===== src/rtl/mult_pkg.sv =====
// ============================================================================
// mult_pkg: shared types and defaults for the Booth multiply sequencer.
// Rev 1.0
// ============================================================================
`default_nettype none

package mult_pkg;

    localparam int c_WIDTH_DEFAULT = 32;
    localparam int c_CNT_W_DEFAULT = 6;

    typedef enum logic [1:0] {
        IDLE = 2'd0,
        RUN  = 2'd1,
        DONE = 2'd2
    } state_t;

    typedef enum logic [1:0] {
        OP_PASS = 2'd0,
        OP_ADD  = 2'd1,
        OP_SUB  = 2'd2
    } booth_op_t;

    function automatic booth_op_t booth_op(input logic [1:0] pair);
        case (pair)
            2'b01:   return OP_ADD;
            2'b10:   return OP_SUB;
            default: return OP_PASS;
        endcase
    endfunction

endpackage

`default_nettype wire


===== src/rtl/booth_recode.sv =====
// ============================================================================
// booth_recode: radix-2 Booth recoding of P[1:0] into adder operand B / carry-in.
// Rev 1.0
// ============================================================================
`default_nettype none

module booth_recode
    import mult_pkg::*;
#(
    parameter int WIDTH = c_WIDTH_DEFAULT
) (
    input  logic [1:0]       i_p_low,
    input  logic [WIDTH-1:0] i_m,
    input  logic             i_en,
    output logic [WIDTH-1:0] o_add_b,
    output logic             o_add_cin
);

    booth_op_t w_op;

    always_comb begin
        w_op      = OP_PASS;
        o_add_b   = '0;
        o_add_cin = 1'b0;
        if (i_en) begin
            w_op = booth_op(i_p_low);
        end
        case (w_op)
            OP_ADD: o_add_b = i_m;
            OP_SUB: begin
                o_add_b   = ~i_m;
                o_add_cin = 1'b1;
            end
            default: begin
                o_add_b   = '0;
                o_add_cin = 1'b0;
            end
        endcase
    end

endmodule

`default_nettype wire


===== src/rtl/booth_mult_ctrl.sv =====
// ============================================================================
// booth_mult_ctrl: radix-2 Booth signed multiply sequencer driving a shared
// external adder. Optional macro MULT_EXCEPTION_EN enables the overflow flag.
// Rev 1.0
// ============================================================================
`default_nettype none

module booth_mult_ctrl
    import mult_pkg::*;
#(
    parameter int WIDTH = c_WIDTH_DEFAULT,
    parameter int CNT_W = c_CNT_W_DEFAULT
) (
    input  logic             clock,
    input  logic             reset_n,
    input  logic             ctrl_MULT,
    input  logic [WIDTH-1:0] data_operandA,
    input  logic [WIDTH-1:0] data_operandB,
    output logic [WIDTH-1:0] add_a,
    output logic [WIDTH-1:0] add_b,
    output logic             add_cin,
    input  logic [WIDTH-1:0] add_sum,
    output logic [WIDTH-1:0] data_result,
    output logic             data_resultRDY,
    output logic             data_exception,
    output logic             busy
);

    state_t             r_state;
    state_t             w_state_nxt;
    logic [2*WIDTH:0]   r_p;
    logic [WIDTH-1:0]   r_m;
    logic [CNT_W-1:0]   r_count;
    logic               w_run;
    logic               w_ovf;
    logic               w_sign;

    always_ff @(posedge clock or negedge reset_n) begin
        if (!reset_n) begin
            r_state <= IDLE;
        end else begin
            r_state <= w_state_nxt;
        end
    end

    always_comb begin
        w_state_nxt    = r_state;
        w_run          = 1'b0;
        data_resultRDY = 1'b0;
        busy           = 1'b0;
        case (r_state)
            IDLE: begin
                if (ctrl_MULT) begin
                    w_state_nxt = RUN;
                end
            end
            RUN: begin
                w_run = 1'b1;
                busy  = 1'b1;
                if (r_count == CNT_W'(WIDTH - 1)) begin
                    w_state_nxt = DONE;
                end
            end
            DONE: begin
                data_resultRDY = 1'b1;
                busy           = 1'b1;
                w_state_nxt    = IDLE;
            end
            default: w_state_nxt = IDLE;
        endcase
    end

    // The adder is released to the ALU whenever no iteration is in progress.
    assign add_a = w_run ? r_p[2*WIDTH:WIDTH+1] : '0;

    booth_recode #(
        .WIDTH (WIDTH)
    ) u_recode (
        .i_p_low   (r_p[1:0]),
        .i_m       (r_m),
        .i_en      (w_run),
        .o_add_b   (add_b),
        .o_add_cin (add_cin)
    );

    // Recovering the true sign lets M = -2**(WIDTH-1) work on a WIDTH-bit adder.
    assign w_ovf  = (add_a[WIDTH-1] == add_b[WIDTH-1]) &&
                    (add_sum[WIDTH-1] != add_a[WIDTH-1]);
    assign w_sign = add_sum[WIDTH-1] ^ w_ovf;

    always_ff @(posedge clock or negedge reset_n) begin
        if (!reset_n) begin
            r_p     <= '0;
            r_m     <= '0;
            r_count <= '0;
        end else if (r_state == IDLE && ctrl_MULT) begin
            r_m     <= data_operandA;
            r_p     <= {{WIDTH{1'b0}}, data_operandB, 1'b0};
            r_count <= '0;
        end else if (w_run) begin
            r_p     <= {w_sign, add_sum, r_p[WIDTH:1]};
            r_count <= r_count + CNT_W'(1);
        end
    end

    assign data_result = r_p[WIDTH:1];

`ifdef MULT_EXCEPTION_EN
    assign data_exception = ~((&r_p[2*WIDTH:WIDTH]) | ~(|r_p[2*WIDTH:WIDTH]));
`else
    assign data_exception = 1'b0;
`endif

endmodule

`default_nettype wire

===== config.mk =====
export PLATFORM = asap7
export DESIGN_NAME = booth_mult_ctrl
export DESIGN_NICKNAME = d
export VERILOG_FILES = /design/src/rtl/mult_pkg.sv /design/src/rtl/booth_recode.sv /design/src/rtl/booth_mult_ctrl.sv
export SDC_FILE = /design/constraint.sdc
export NUM_CORES = 1
export LEC_CHECK = 0
export BUFFER_PORTS_ARGS = -buffer_cell BUFx4_ASAP7_75t_R
export CAP_MARGIN = 20
export CORE_UTILIZATION = 34
export CORNER = BC
export DETAILED_ROUTE_END_ITERATION = 8
export GPL_TIMING_DRIVEN = 0
export PLACE_DENSITY = 0.64
export SLEW_MARGIN = 20
export SYNTH_ARGS = -nofsm -noshare
export SYNTH_HDL_FRONTEND = slang
export SYNTH_SLANG_ARGS = --single-unit

===== constraint.sdc =====
# times in ps, capacitances in fF
create_clock -name clock -period 540 [get_ports clock]
set_input_delay 162 -clock clock [delete_from_list [all_inputs] [get_ports clock]]
set_output_delay 162 -clock clock [all_outputs]
set_load 2 [all_outputs]

==> summary.md, run 1 <==
| Metric | Value |
|---|---|
| Outcome | finished clean |
| GRT Total Usage | 7.78% |
| CP max FO | 10 |
| Setup TNS | 0 ps |
| Share of the yosys chip area belonging to registers | just under 50% |
| Final nets | 958 |
| LEAKAGE | 56.2 nW |
| Final min period | just under 400 ps |
| Pre-antenna DRT Iters | 4 |
| Initial Utilization | 34.9% |
| Crit path kind | register to primary output |
| Worst-Margin Slew | 223 ps |
| Worst reg-to-reg setup slack | 361 ps |
| Routability cong. | 0.533 |
| Resized Gates After CTS | 0 |
| Routed WL | 1.95 mm |
| DR vias/cell | 6.46 |
| Die area | 305 sq um |
| Max-slew violations | 0 |
| Fmax | 2540 MHz |
| Port bufs | about 200 |
| Hold_buf cts | 0 |
| CTS tree | built |
| Chip width | 17.5 um |
| Worst r2r src | r_state[1] |
| CP Capture Type | primary output |
| Post-Syn Area | 81.2 sq um |
| Final Util | about 48% |
| Fin Hold WS | about 38 ps |
| Syn. warnings | 1 |
| Crit path launch type | register |
| Critical Path Most Common Cell | BUFx6f |
| CP max stage cell | DFFASRHQNx1 |
| Clock Path Buffers | 2 |
| Hold WC Path Type | register to register |
| Reg-to-reg endpoint | r_p[28] |
| Buf+Inv Stages, Crit Path | 4 |
| Root buffer cell | BUFx4 |
| Largest delay share family, worst path | buffers and inverters |
| Fill cells | 1,214 |
| Clock latency on the worst-skew pair | around 50 ps |
| Gate Count Post-Synth | 547 |
| Worst Skew | 3.92 ps |
| TritonCTS Buffers | 9 |
| Endpoints failing setup | 0 |
| Vias in the first global route | 5,972 |
| First-pass GRT wire length | around 3.0 mm |
| Chip Height | 17.5 um |
| H-tree Lvls | 3 |
| Vias post-DR | 6,297 |
| RSZ-0062 raised after global routing | false |
| Rel. slew slack | 30.4% |
| Ports | between 150 and 200 |
| CP Cell Sequence | BUFx6f -> INVx2 -> OR4x2 -> BUFx6f -> NOR2x1 -> AO21x2 -> BUFx4 |
| Yosys reg bits | approximately 110 |
| Postcts setup bufs | 0 |
| DRC | 0 |
| Final period util | 72.8% |
| CP max stage delay | 53 ps |
| Area growth syn-to-layout | 36.6% |
| Worst path arrival time | between 200 and 250 ps |
| Total core area | 233 sq um |
| WL/cell | 1.99 um |
| Clk pin slew, worst setup/hold paths | 21 ps |
| Avg Inst Size Synth | 0.148 sq um |
| HPWL Detailed | 1.43 mm |
| Sink Count | 105 |
| Worst hold stages | 1 |
| Post-synthesis cell type count | 30 |
| Worst VDD drop | 3.96 mV |
| Final hold vios | 0 |
| N_diodes | 0 |
| Hold Path Origin | r_p[16] |
| Fraction of layout instances using a drive strength above 1 | about 40% |
| Hold path endpoint | r_p[16] |
| Critical Path RT | about 380 ps |
| FF-to-FF path depth | 5 |
| Antenna Nets Post-Route | 0 |
| Num rows | 56 |
| Max Cap Viol | 0 |
| Grt total ovfl | 0 |
| Initial DRC count | 129 |
| Largest net degree at the start of global routing | 106 |
| PwrDens | approximately 17,000 mW/mm^2 |
[sequential cells by signal (all words and copies together) (netlist names)]
register,flops
r_state,2
r_m,32
r_p,65
r_count,6
[synthesized netlist by cell type]
| master | n | area [sq um] |
|---|---|---|
| AO21x2 | 31 | 3.16 |
| OAI21x1 | 5 | 0.583 |
| DFFASRHQNx1 | 105 | 39.8 |
| NAND2x1 | 1 | 0.0875 |
| NOR2x1 | 63 | 5.51 |
| BUFx3 | 2 | 0.175 |
| NAND2x2 | 2 | 0.292 |
| OA21x2 | 6 | 0.612 |
| NOR2x2 | 1 | 0.146 |
| OAI22x1 | 32 | 4.67 |
| OA211x2 | 2 | 0.233 |
| AND2x4 | 1 | 0.146 |
| AND2x2 | 2 | 0.175 |
| OR3x1 | 1 | 0.0875 |
| AO32x1 | 33 | 3.85 |
| AND3x4 | 2 | 0.408 |
| BUFx6f | 12 | 1.75 |
| INVx2 | 2 | 0.117 |
| OR4x1 | 2 | 0.204 |
| TIELOx1 | 1 | 0.0437 |
| INVx1 | 67 | 2.93 |
| OR4x2 | 1 | 0.117 |
| BUFx4f | 2 | 0.233 |
| OR2x2 | 3 | 0.262 |
| AND3x1 | 35 | 3.06 |
| TIEHIx1 | 1 | 0.0437 |
| BUFx2 | 62 | 4.52 |
| AO21x1 | 37 | 3.24 |
| INVx4 | 1 | 0.0875 |
| AOI22x1 | 32 | 4.67 |
[placed cells by master, fill, tap and decap left out, types with 2 or more instances in the layout]
master / synthesis / final
BUFx4: 0 / 206
INVx1: 67 / 67
BUFx6f: 12 / 12
OAI22x1: 32 / 32
DFFASRHQNx1: 105 / 105
INVx4: 1 / 2
OAI21x1: 5 / 5
OR2x2: 3 / 3
BUFx2: 62 / 62
NAND2x2: 2 / 2
OR4x1: 2 / 2
NOR2x1: 63 / 63
AOI22x1: 32 / 32
AO32x1: 33 / 33
BUFx4f: 2 / 2
TIEHIx1: 1 / 105
BUFx3: 2 / 2
OA21x2: 6 / 6
INVx2: 2 / 2
AO21x1: 37 / 37
AND3x4: 2 / 2
OA211x2: 2 / 2
AND3x1: 35 / 35
BUFx8: 0 / 2
AND2x2: 2 / 2
AO21x2: 31 / 31
[power by group]
group | internal, mW | total (mW) | switching, mW
Sequential | 0.474 | 0.577 | 0.103
Combinational | 0.606 | 1.11 | 0.503
Clock | 0.0729 | 0.173 | 0.0998
[logic make-up after synthesis]
family,Yosys count,share of synthesized area [%]
other,2,0.108
AND/OR/NAND/NOR,114,12.9
flip-flops,105,49.0
AO/OA/AOI/OAI,178,25.9
buffers and inverters,148,12.1
[stage by stage]
step	cells	setup WS (ps)	power (mW)	area (sq um)
final	975	147	1.86	111
after global routing	975	137	1.93	111
after CTS	975	144	1.87	111
after detailed placement	960	201	1.70	109
after global placement	960	201	1.70	109
after floorplan	651	226	1.34	85.8
[layout make-up]
cell class / instances / area (sq um) / area share [%]
tap: 112 / 3.27 / 2.95
clock inverter: 3 / 0.262 / 0.237
clock buffer: 12 / 1.50 / 1.35
buffer: 78 / 6.68 / 6.02
inverter: 70 / 3.13 / 2.83
multi-input combinational: 292 / 31.5 / 28.4
tie: 106 / 4.64 / 4.18
sequential: 105 / 39.8 / 35.9
timing repair buffer: 197 / 20.1 / 18.1
[how the worst max path moves through the flow]
stage | from | end | slack, ps | cells past startpoint
2_1_floorplan | r_state[1] | add_b[10] | 226 | 6
3_3_place_gp | r_state[1] | add_b[17] | 201 | 7
3_5_place_dp | r_state[1] | add_b[26] | 201 | 7
4_1_cts | r_state[1] | add_b[17] | 144 | 7
5_1_grt | r_state[1] | add_b[6] | 137 | 7
6_report | r_state[1] | add_b[26] | 147 | 7
[per-layer routing]
layer	track usage, %	share of wire (%)	routed length (um)
M4	3.81	13	247
M2	17.6	37	728
M5	3.09	5.6	109
M6	0	0	0
M7	0	0	0
M3	14.1	44	859
No activity file was read; power rests on OpenSTA's default activity.
==> run 2: changes to the inputs <==
--- a/config.mk
+++ b/config.mk
@@ -5,6 +5,7 @@
 export SDC_FILE = /design/constraint.sdc
 export NUM_CORES = 1
 export LEC_CHECK = 0
+export ABC_AREA = 1
 export BUFFER_PORTS_ARGS = -buffer_cell BUFx4_ASAP7_75t_R
 export CAP_MARGIN = 20
 export CORE_UTILIZATION = 34
==> constraint.sdc (replaced) <==
# times in ps, capacitances in fF
create_clock -name clock -period 400 [get_ports clock]
set_input_delay 120 -clock clock [delete_from_list [all_inputs] [get_ports clock]]
set_output_delay 120 -clock clock [all_outputs]
set_load 2 [all_outputs]
==> run 2 against run 1 <==
Against the previous run: utilization fell by 0.36 points; die area up 1.3%; register-to-register slack got worse by 130 ps; global-route usage decreased by 0.38 points; cell count up 3.2%; clock-buffer cell count is the same; cell area grew 1.7%; via count down 5.3%; area after synthesis up 1.5%; non-clock buffer count decreased by 10; setup slack worse by 110 ps; sequential power shrank 42%; critical path type unchanged; critical endpoint is now add_b[2]; largest cell class unchanged; largest power group is now registers.
==> summary.md, run 2 <==
| Metric | Value |
|---|---|
| Outcome | finished clean (unchanged) |
| Top reg by flops | r_p (unchanged) |
| H-tree Lvls | 3 (unchanged) |
| Avg Inst Size Synth | 0.144 sq um (was 0.148 sq um) |
| Chip width | 17.6 um (was 17.5 um) |
| FF-to-FF path depth | 6 (was 5) |
| CP Capture Type | primary output (unchanged) |
| Area growth syn-to-layout | 36.9% (was 36.6%) |
| CP max stage delay | 59 ps (was 53 ps) |
| Hold path endpoint | r_p[32] (was r_p[16]) |
| Critical Path RT | 280 ps (was 378 ps) |
| Syn. warnings | 1 (unchanged) |
| CP Cell Sequence | NAND2x2 -> NOR2x1 -> BUFx3 -> AO21x2 -> BUFx4 (was BUFx6f -> INVx2 -> OR4x2 -> BUFx6f -> NOR2x1 -> AO21x2 -> BUFx4) |
| Final hold vios | 0 (unchanged) |
| Max reg flops | 65 (unchanged) |
| Buf+Inv Stages, Crit Path | 2 (was 4) |
| Final instance area | 113 sq um (was 111 sq um) |
| Yosys top cell by area | DFFASRHQNx1 (unchanged) |
| Async SR Flop Fraction | 100% (unchanged) |
| Hold Path Origin | r_p[32] (was r_p[16]) |
| Share of the yosys chip area belonging to registers | 48.3% (was 49.0%) |
| Grt total ovfl | 0 (unchanged) |
| Sink Count | 105 (unchanged) |
| N_diodes | 0 (unchanged) |
| Non-Filler Instances | 1,006 (was 975) |
| Fraction of layout instances using a drive strength above 1 | 36.8% (was 39.9%) |
| Max Cap Viol | 0 (unchanged) |
| Chip Height | 17.6 um (was 17.5 um) |
| Main synth FF type | DFFASRHQNx1 (unchanged) |
| Yosys reg bits | 105 (unchanged) |
| Final min period | 359 ps |
| Final period util | 89.7% |
| Crit path launch type | register (unchanged) |
| CTS tree | built (unchanged) |
| Die area | 309 sq um (was 305 sq um) |
| Initial DRC count | 69 (was 129) |
| Postcts setup bufs | 0 (unchanged) |
| Reg-to-reg endpoint | r_p[4] (was r_p[28]) |
| Most common cell after layout, fill and taps aside | BUFx4 (unchanged) |
| Largest delay share family, worst path | simple AND/OR/NAND/NOR gates (was buffers and inverters) |
| TritonCTS Buffers | 9 (unchanged) |
| Max-slew violations | 0 (unchanged) |
| Port bufs | 197 (unchanged) |
| Synth top area cells | DFFASRHQNx1 48%, NOR2x1 11%, AOI22x1 5.7%, OAI21x1 5.2%, AO22x1 5.1% (was DFFASRHQNx1 49%, NOR2x1 6.8%, AOI22x1 5.7%, OAI22x1 5.7%, BUFx2 5.6%) |
| Antenna Nets Post-Route | 0 (unchanged) |
| Worst path arrival time | 239 ps (was 231 ps) |
| Inst Count DP | 989 (was 960) |
| Clock latency on the worst-skew pair | 51 ps (about the same) |
| Most frequent cells after synthesis | 105 x DFFASRHQNx1, 105 x NOR2x1, 96 x INVx1 (was 105 x DFFASRHQNx1, 67 x INVx1, 63 x NOR2x1) |
| Post-synthesis cell type count | 29 (was 30) |
| HPWL Detailed | 1.40 mm (was 1.43 mm) |
| CP max FO | 10 (unchanged) |
| WL/cell | 1.85 um (was 1.99 um) |
| Final nets | 986 (was 958) |
| Setup TNS | 0 ps (unchanged) |
| Pre-antenna DRT Iters | 4 (unchanged) |
| Post-Syn Area | 82.4 sq um (was 81.2 sq um) |
| Clock Path Buffers | 2 (unchanged) |
| Total core area | 239 sq um (was 233 sq um) |
| Rel. slew slack | 59.5% (was 30.4%) |
| GRT Total Usage | 7.40% (was 7.78%) |
| Root buffer cell | BUFx4 (unchanged) |
| Largest regs | r_p: 65 flops, r_m: 32 flops, r_count: 6 flops (unchanged) |
| DR vias/cell | 5.93 (was 6.46) |
| Vias in the first global route | 5,648 (was 5,972) |
| Share of the synthesized area in the top cell type | 48.3% (was 49.0%) |
| Worst VDD drop | 2.11 mV (was 3.96 mV) |
| Endpoints failing setup | 0 (unchanged) |
| First-pass GRT wire length | 2.89 mm (was 3.05 mm) |
| Fill cells | 1,287 (was 1,214) |
| CP max stage cell | DFFASRHQNx1 (unchanged) |
| Clk pin slew, worst setup/hold paths | 23 ps (was 21 ps) |
| Crit path kind | register to primary output (unchanged) |
| Gate Count Post-Synth | 574 (was 547) |
| Resized Gates After CTS | 0 (unchanged) |
| DRC | 0 (unchanged) |
| Largest net degree at the start of global routing | 106 (unchanged) |
| Routed WL | 1.86 mm (was 1.95 mm) |
| Worst hold stages | 1 (unchanged) |
| Fmax | 2790 MHz |
| Highest-count cells in the layout ignoring fill and taps | 206 x BUFx4, 105 x NOR2x1, 105 x DFFASRHQNx1, 105 x TIEHIx1, 96 x INVx1 (was 206 x BUFx4, 105 x DFFASRHQNx1, 105 x TIEHIx1, 67 x INVx1, 63 x NOR2x1) |
| PwrDens | 6630 mW/mm^2 (was 16,800 mW/mm^2) |
| Worst r2r src | r_state[1] (unchanged) |
| Worst-Margin Slew | 129 ps (was 223 ps) |
| Num rows | 57 (was 56) |
| Placed cell area | 110 sq um (was 109 sq um) |
| Vias post-DR | 5,961 (was 6,297) |
| Hold_buf cts | 0 (unchanged) |
| RSZ-0062 raised after global routing | false (unchanged) |
| Hold WC Path Type | register to register (unchanged) |
| Routability cong. | 0.529 (was 0.533) |
| Worst reg-to-reg setup slack | 228 ps (was 361 ps) |
| Ports | 199 (unchanged) |
| LEAKAGE | 58.8 nW (was 56.2 nW) |
| Initial Utilization | 34.5% (was 34.9%) |
| Worst Skew | 3.89 ps (was 3.92 ps) |
==> run 2: cell count changes in the layout (fill, tap and decap cells not counted), sizes merged, moves of 32 or more <==
cell   change
INV       +36
NOR2      +41
AO22      +32
AO32      -33
OAI21     +32
AND3      -36
==> run 2: worst max path at each step <==
stage,startpoint,endpoint,slack [ps],cells after the start
4_1_cts,r_state[1],add_b[3],39,5
3_5_place_dp,r_state[1],add_b[3],97,5
5_1_grt,r_state[1],add_b[3],30,5
2_1_floorplan,r_state[1],add_b[10],128,5
3_3_place_gp,r_state[1],add_b[2],97,5
6_report,r_state[1],add_b[2],41,5
==> run 2: layout make-up <==
cell class	instances	area (sq um)	share of cell area, %
Buffer	67	6.49	5.75
Clock buffer	12	1.56	1.38
Clock inverter	4	0.569	0.504
Inverter	106	4.83	4.28
Multi-Input combinational cell	294	31.2	27.6
Sequential cell	105	39.8	35.3
Tap cell	114	3.32	2.95
Tie cell	106	4.64	4.11
Timing Repair Buffer	198	20.4	18.1
==> run 2: per-stage QoR <==
step / power (mW) / util (%) / setup slack [ps] / hold slack, ps
after global routing: 0.773 / 47.3 / 30.2 / 40.2
after floorplan: 0.428 / - / 128 / 36.8
after CTS: 0.754 / 47.2 / 38.9 / 38.7
after detailed placement: 0.512 / 46.3 / 96.9 / 38.2
after global placement: 0.511 / 46.3 / 97.5 / 37.9
final: 0.748 / 47.3 / 41.4 / 38.7
==> run 2: where the power goes <==
group	total (mW)	switching, mW	internal, mW
Clock	0.247	0.140	0.106
Sequential	0.336	0.00748	0.329
Combinational	0.166	0.0723	0.0931
Total	0.748	0.220	0.528
==> run 2: routing by layer <==
metal	vias to the layer above	track usage, %	routed length (um)
M7	-	0	0
M6	0	0	0
M5	0	3.27	126
M4	117	3.61	213
M3	359	13.2	811
M2	3171	16.7	706
M1	2314	-	-
==> run 2: kinds of logic (layout without fill, tap and decap cells) <==
group | after synthesis | after routing | share of synthesized area (%)
other | 2 | 106 | 0.106
and+or+nand+nor | 120 | 120 | 13.2
buffers and inverters | 173 | 387 | 13.7
DFF | 105 | 105 | 48.3
AOI/OAI and AO/OA | 174 | 174 | 24.6
==> run 3: changes to the inputs <==
--- a/config.mk
+++ b/config.mk
@@ -6,13 +6,15 @@
 export NUM_CORES = 1
 export LEC_CHECK = 0
 export ABC_AREA = 1
-export BUFFER_PORTS_ARGS = -buffer_cell BUFx4_ASAP7_75t_R
-export CAP_MARGIN = 20
+export BUFFER_PORTS_ARGS = -buffer_cell BUFx2_ASAP7_75t_R
+export CAP_MARGIN = 15
+export CELL_PAD_IN_SITES_DETAIL_PLACEMENT = 1
+export CELL_PAD_IN_SITES_GLOBAL_PLACEMENT = 1
 export CORE_UTILIZATION = 34
 export CORNER = BC
 export DETAILED_ROUTE_END_ITERATION = 8
 export GPL_TIMING_DRIVEN = 0
-export PLACE_DENSITY = 0.64
+export PLACE_DENSITY = 0.76
 export SLEW_MARGIN = 20
 export SYNTH_ARGS = -nofsm -noshare
 export SYNTH_HDL_FRONTEND = slang
==> run 3 against run 2 <==
Against the previous run: routed wire length rose by 3.6%; via count fell by 0.29%; clock-buffer cell count rose by 1; critical path type unchanged; critical endpoint is now add_b[3]; largest cell class unchanged.
==> summary.md, run 3 (synthesized netlist as in run 2, its figures left out) <==
| Metric | Value |
|---|---|
| Outcome | finished clean (unchanged) |
| FF-to-FF path depth | 6 (unchanged) |
| CP max stage delay | 59 ps (about the same) |
| Vias post-DR | 5,944 (was 5,961) |
| Max-slew violations | 0 (unchanged) |
| Root buffer cell | BUFx4 (unchanged) |
| GRT Total Usage | 7.70% (was 7.40%) |
| Crit path kind | register to primary output (unchanged) |
| Largest delay share family, worst path | simple AND/OR/NAND/NOR gates (unchanged) |
| Num rows | 57 (unchanged) |
| Hold_buf cts | 0 (unchanged) |
| Final min period | 355 ps (was 359 ps) |
| Power Total | 0.725 mW (was 0.748 mW) |
| Chip Height | 17.6 um (unchanged) |
| Crit path launch type | register (unchanged) |
| WL/cell | 1.91 um (was 1.85 um) |
| Area growth syn-to-layout | 30.1% (was 36.9%) |
| Max reg flops | 65 (unchanged) |
| CP Capture Type | primary output (unchanged) |
| Grt total ovfl | 0 (unchanged) |
| Chip width | 17.6 um (unchanged) |
| Clock Path Buffers | 2 (unchanged) |
| LEAKAGE | 52.9 nW (was 58.8 nW) |
| CP Cell Sequence | NAND2x2 -> NOR2x1 -> BUFx3 -> AO21x2 -> BUFx2 (was NAND2x2 -> NOR2x1 -> BUFx3 -> AO21x2 -> BUFx4) |
| Hold Path Origin | r_p[32] (unchanged) |
| Routability cong. | 0.528 (was 0.529) |
| Top reg by flops | r_p (unchanged) |
| Endpoints failing setup | 0 (unchanged) |
| Largest regs | r_p: 65 flops, r_m: 32 flops, r_count: 6 flops (unchanged) |
| DR vias/cell | 5.91 (was 5.93) |
| Reg-to-reg endpoint | r_p[14] (was r_p[4]) |
| HPWL Detailed | 1.50 mm (was 1.40 mm) |
| Most common cell after layout, fill and taps aside | BUFx2 (was BUFx4) |
| First-pass GRT wire length | 3.00 mm (was 2.89 mm) |
| Worst path arrival time | 235 ps (was 239 ps) |
| Largest net degree at the start of global routing | 42 (was 106) |
| Critical Path RT | 280 ps (about the same) |
| Total core area | 239 sq um (unchanged) |
| Final hold vios | 0 (unchanged) |
| Die area | 309 sq um (unchanged) |
| Fraction of layout instances using a drive strength above 1 | 36.8% (unchanged) |
| Flop pwr share | 46.4% (was 44.9%) |
| Resized Gates After CTS | 0 (unchanged) |
| Pre-antenna DRT Iters | 3 (was 4) |
| Routed WL | 1.92 mm (was 1.86 mm) |
| Clock Power Share | 34.1% (was 33.0%) |
| Setup TNS | 0 ps (unchanged) |
| DRC | 0 (unchanged) |
| Worst Skew | 3.78 ps (was 3.89 ps) |
| Rel. slew slack | 73.0% (was 59.5%) |
| Logic gate share of total power | 19.5% (was 22.1%) |
| Postcts setup bufs | 0 (unchanged) |
| Initial DRC count | 87 (was 69) |
| Worst reg-to-reg setup slack | 226 ps (was 228 ps) |
| N_diodes | 0 (unchanged) |
| Worst hold stages | 1 (unchanged) |
| TritonCTS Buffers | 9 (unchanged) |
| Sink Count | 105 (unchanged) |
| Ports | 199 (unchanged) |
| Pint | 0.512 mW (was 0.528 mW) |
| Buf+Inv Stages, Crit Path | 2 (unchanged) |
| Worst r2r src | r_state[1] (unchanged) |
| Worst path depth | 5 (unchanged) |
| PwrDens | 6760 mW/mm^2 (was 6630 mW/mm^2) |
| Hold WC Path Type | register to register (unchanged) |
| Highest-count cells in the layout ignoring fill and taps | 243 x BUFx2, 105 x NOR2x1, 105 x DFFASRHQNx1, 105 x TIEHIx1, 96 x INVx1 (was 206 x BUFx4, 105 x NOR2x1, 105 x DFFASRHQNx1, 105 x TIEHIx1, 96 x INVx1) |
| CP max stage cell | DFFASRHQNx1 (unchanged) |
| Vias in the first global route | 5,934 (was 5,648) |
| Net switching power | 0.213 mW (was 0.220 mW) |
| Final nets | 987 (was 986) |
| Port bufs | 197 (unchanged) |
| Clk pin slew, worst setup/hold paths | 22 ps (was 23 ps) |
| Max Cap Viol | 0 (unchanged) |
| CP max FO | 10 (unchanged) |
| RSZ-0062 raised after global routing | false (unchanged) |
| CTS tree | built (unchanged) |
| H-tree Lvls | 3 (unchanged) |
| Final period util | 88.7% (was 89.7%) |
| Clock latency on the worst-skew pair | 50 ps (was 51 ps) |
| Antenna Nets Post-Route | 0 (unchanged) |
| Worst-Margin Slew | 86.3 ps (was 129 ps) |
| Initial Utilization | 34.5% (unchanged) |
| Fmax | 2820 MHz (was 2790 MHz) |
| Worst VDD drop | 1.99 mV (was 2.11 mV) |
| Switching portion of total power | 29.4% (about the same) |
| Hold path endpoint | r_p[32] (unchanged) |
==> run 3: cell count changes in the layout (fill, tap and decap cells not counted) <==
cell / previous run / this run
BUFx2: 47 / 243
CKINVDCx5p33: 1 / 0
BUFx8: 1 / 2
BUFx4: 206 / 9
BUFx3: 8 / 9
INVx5: 1 / 2
BUFx16f: 1 / 2
INVx3: 3 / 1
==> run 3: how the worst max path moves through the flow <==
stage / start / end / slack [ps]
global placement: r_state[1] / add_b[3] / 101
finish: r_state[1] / add_b[3] / 45
floorplan: r_state[1] / add_b[10] / 128
detailed placement: r_state[1] / add_b[3] / 99
CTS: r_state[1] / add_b[3] / 41
global route: r_state[1] / add_b[4] / 33
==> run 3: stage by stage <==
step                      setup WS, ps  cell area [sq um]  hold WS, ps  util (%)  instances
final                             45.2                107         39.0      45.0       1006
after global routing              32.8                107         40.8      45.0       1006
after CTS                         41.4                107         39.2      45.0       1006
after detailed placement          99.4                105         38.2      44.1        991
after global placement             101                105         38.0      43.9        989
after floorplan                    128               86.9         36.8         -        678
==> run 3: final cells by class <==
class | count | area [sq um]
Buffer | 67 | 6.49
Clock buffer | 13 | 1.74
Clock inverter | 2 | 0.204
Fill cell | 1619 | 131
Inverter | 106 | 4.83
Multi-Input combinational cell | 294 | 31.2
Sequential cell | 105 | 39.8
Tap cell | 114 | 3.32
Tie cell | 106 | 4.64
Timing Repair Buffer | 199 | 15.0
==> run 3: worst reg2reg max path: cells and delay by family, from the launching register on <==
kind	cells	stage delay [ps]
and+or+nand+nor	1	32
DFF	1	59
AOI/OAI and AO/OA	2	25
buffers and inverters	3	52
==> run 3: power by group through the flow <==
stage | clock network (mW) | logic (mW) | registers (mW)
CTS | 0.255 | 0.143 | 0.336
finish | 0.247 | 0.142 | 0.336
global placement | 0 | 0.139 | 0.348
floorplan | 0 | 0.0826 | 0.345
global route | 0.264 | 0.150 | 0.337
detailed placement | 0 | 0.143 | 0.346
==> run 3: per-layer routing <==
| metal | track usage [%] | vias to the layer above | wire [um] |
|---|---|---|---|
| M5 | 3.53 | 0 | 136 |
| M1 | - | 2315 | - |
| M2 | 16.7 | 3181 | 715 |
| M7 | 0 | - | 0 |
| M6 | 0 | 0 | 0 |
| M3 | 14.6 | 337 | 864 |
| M4 | 3.16 | 111 | 208 |
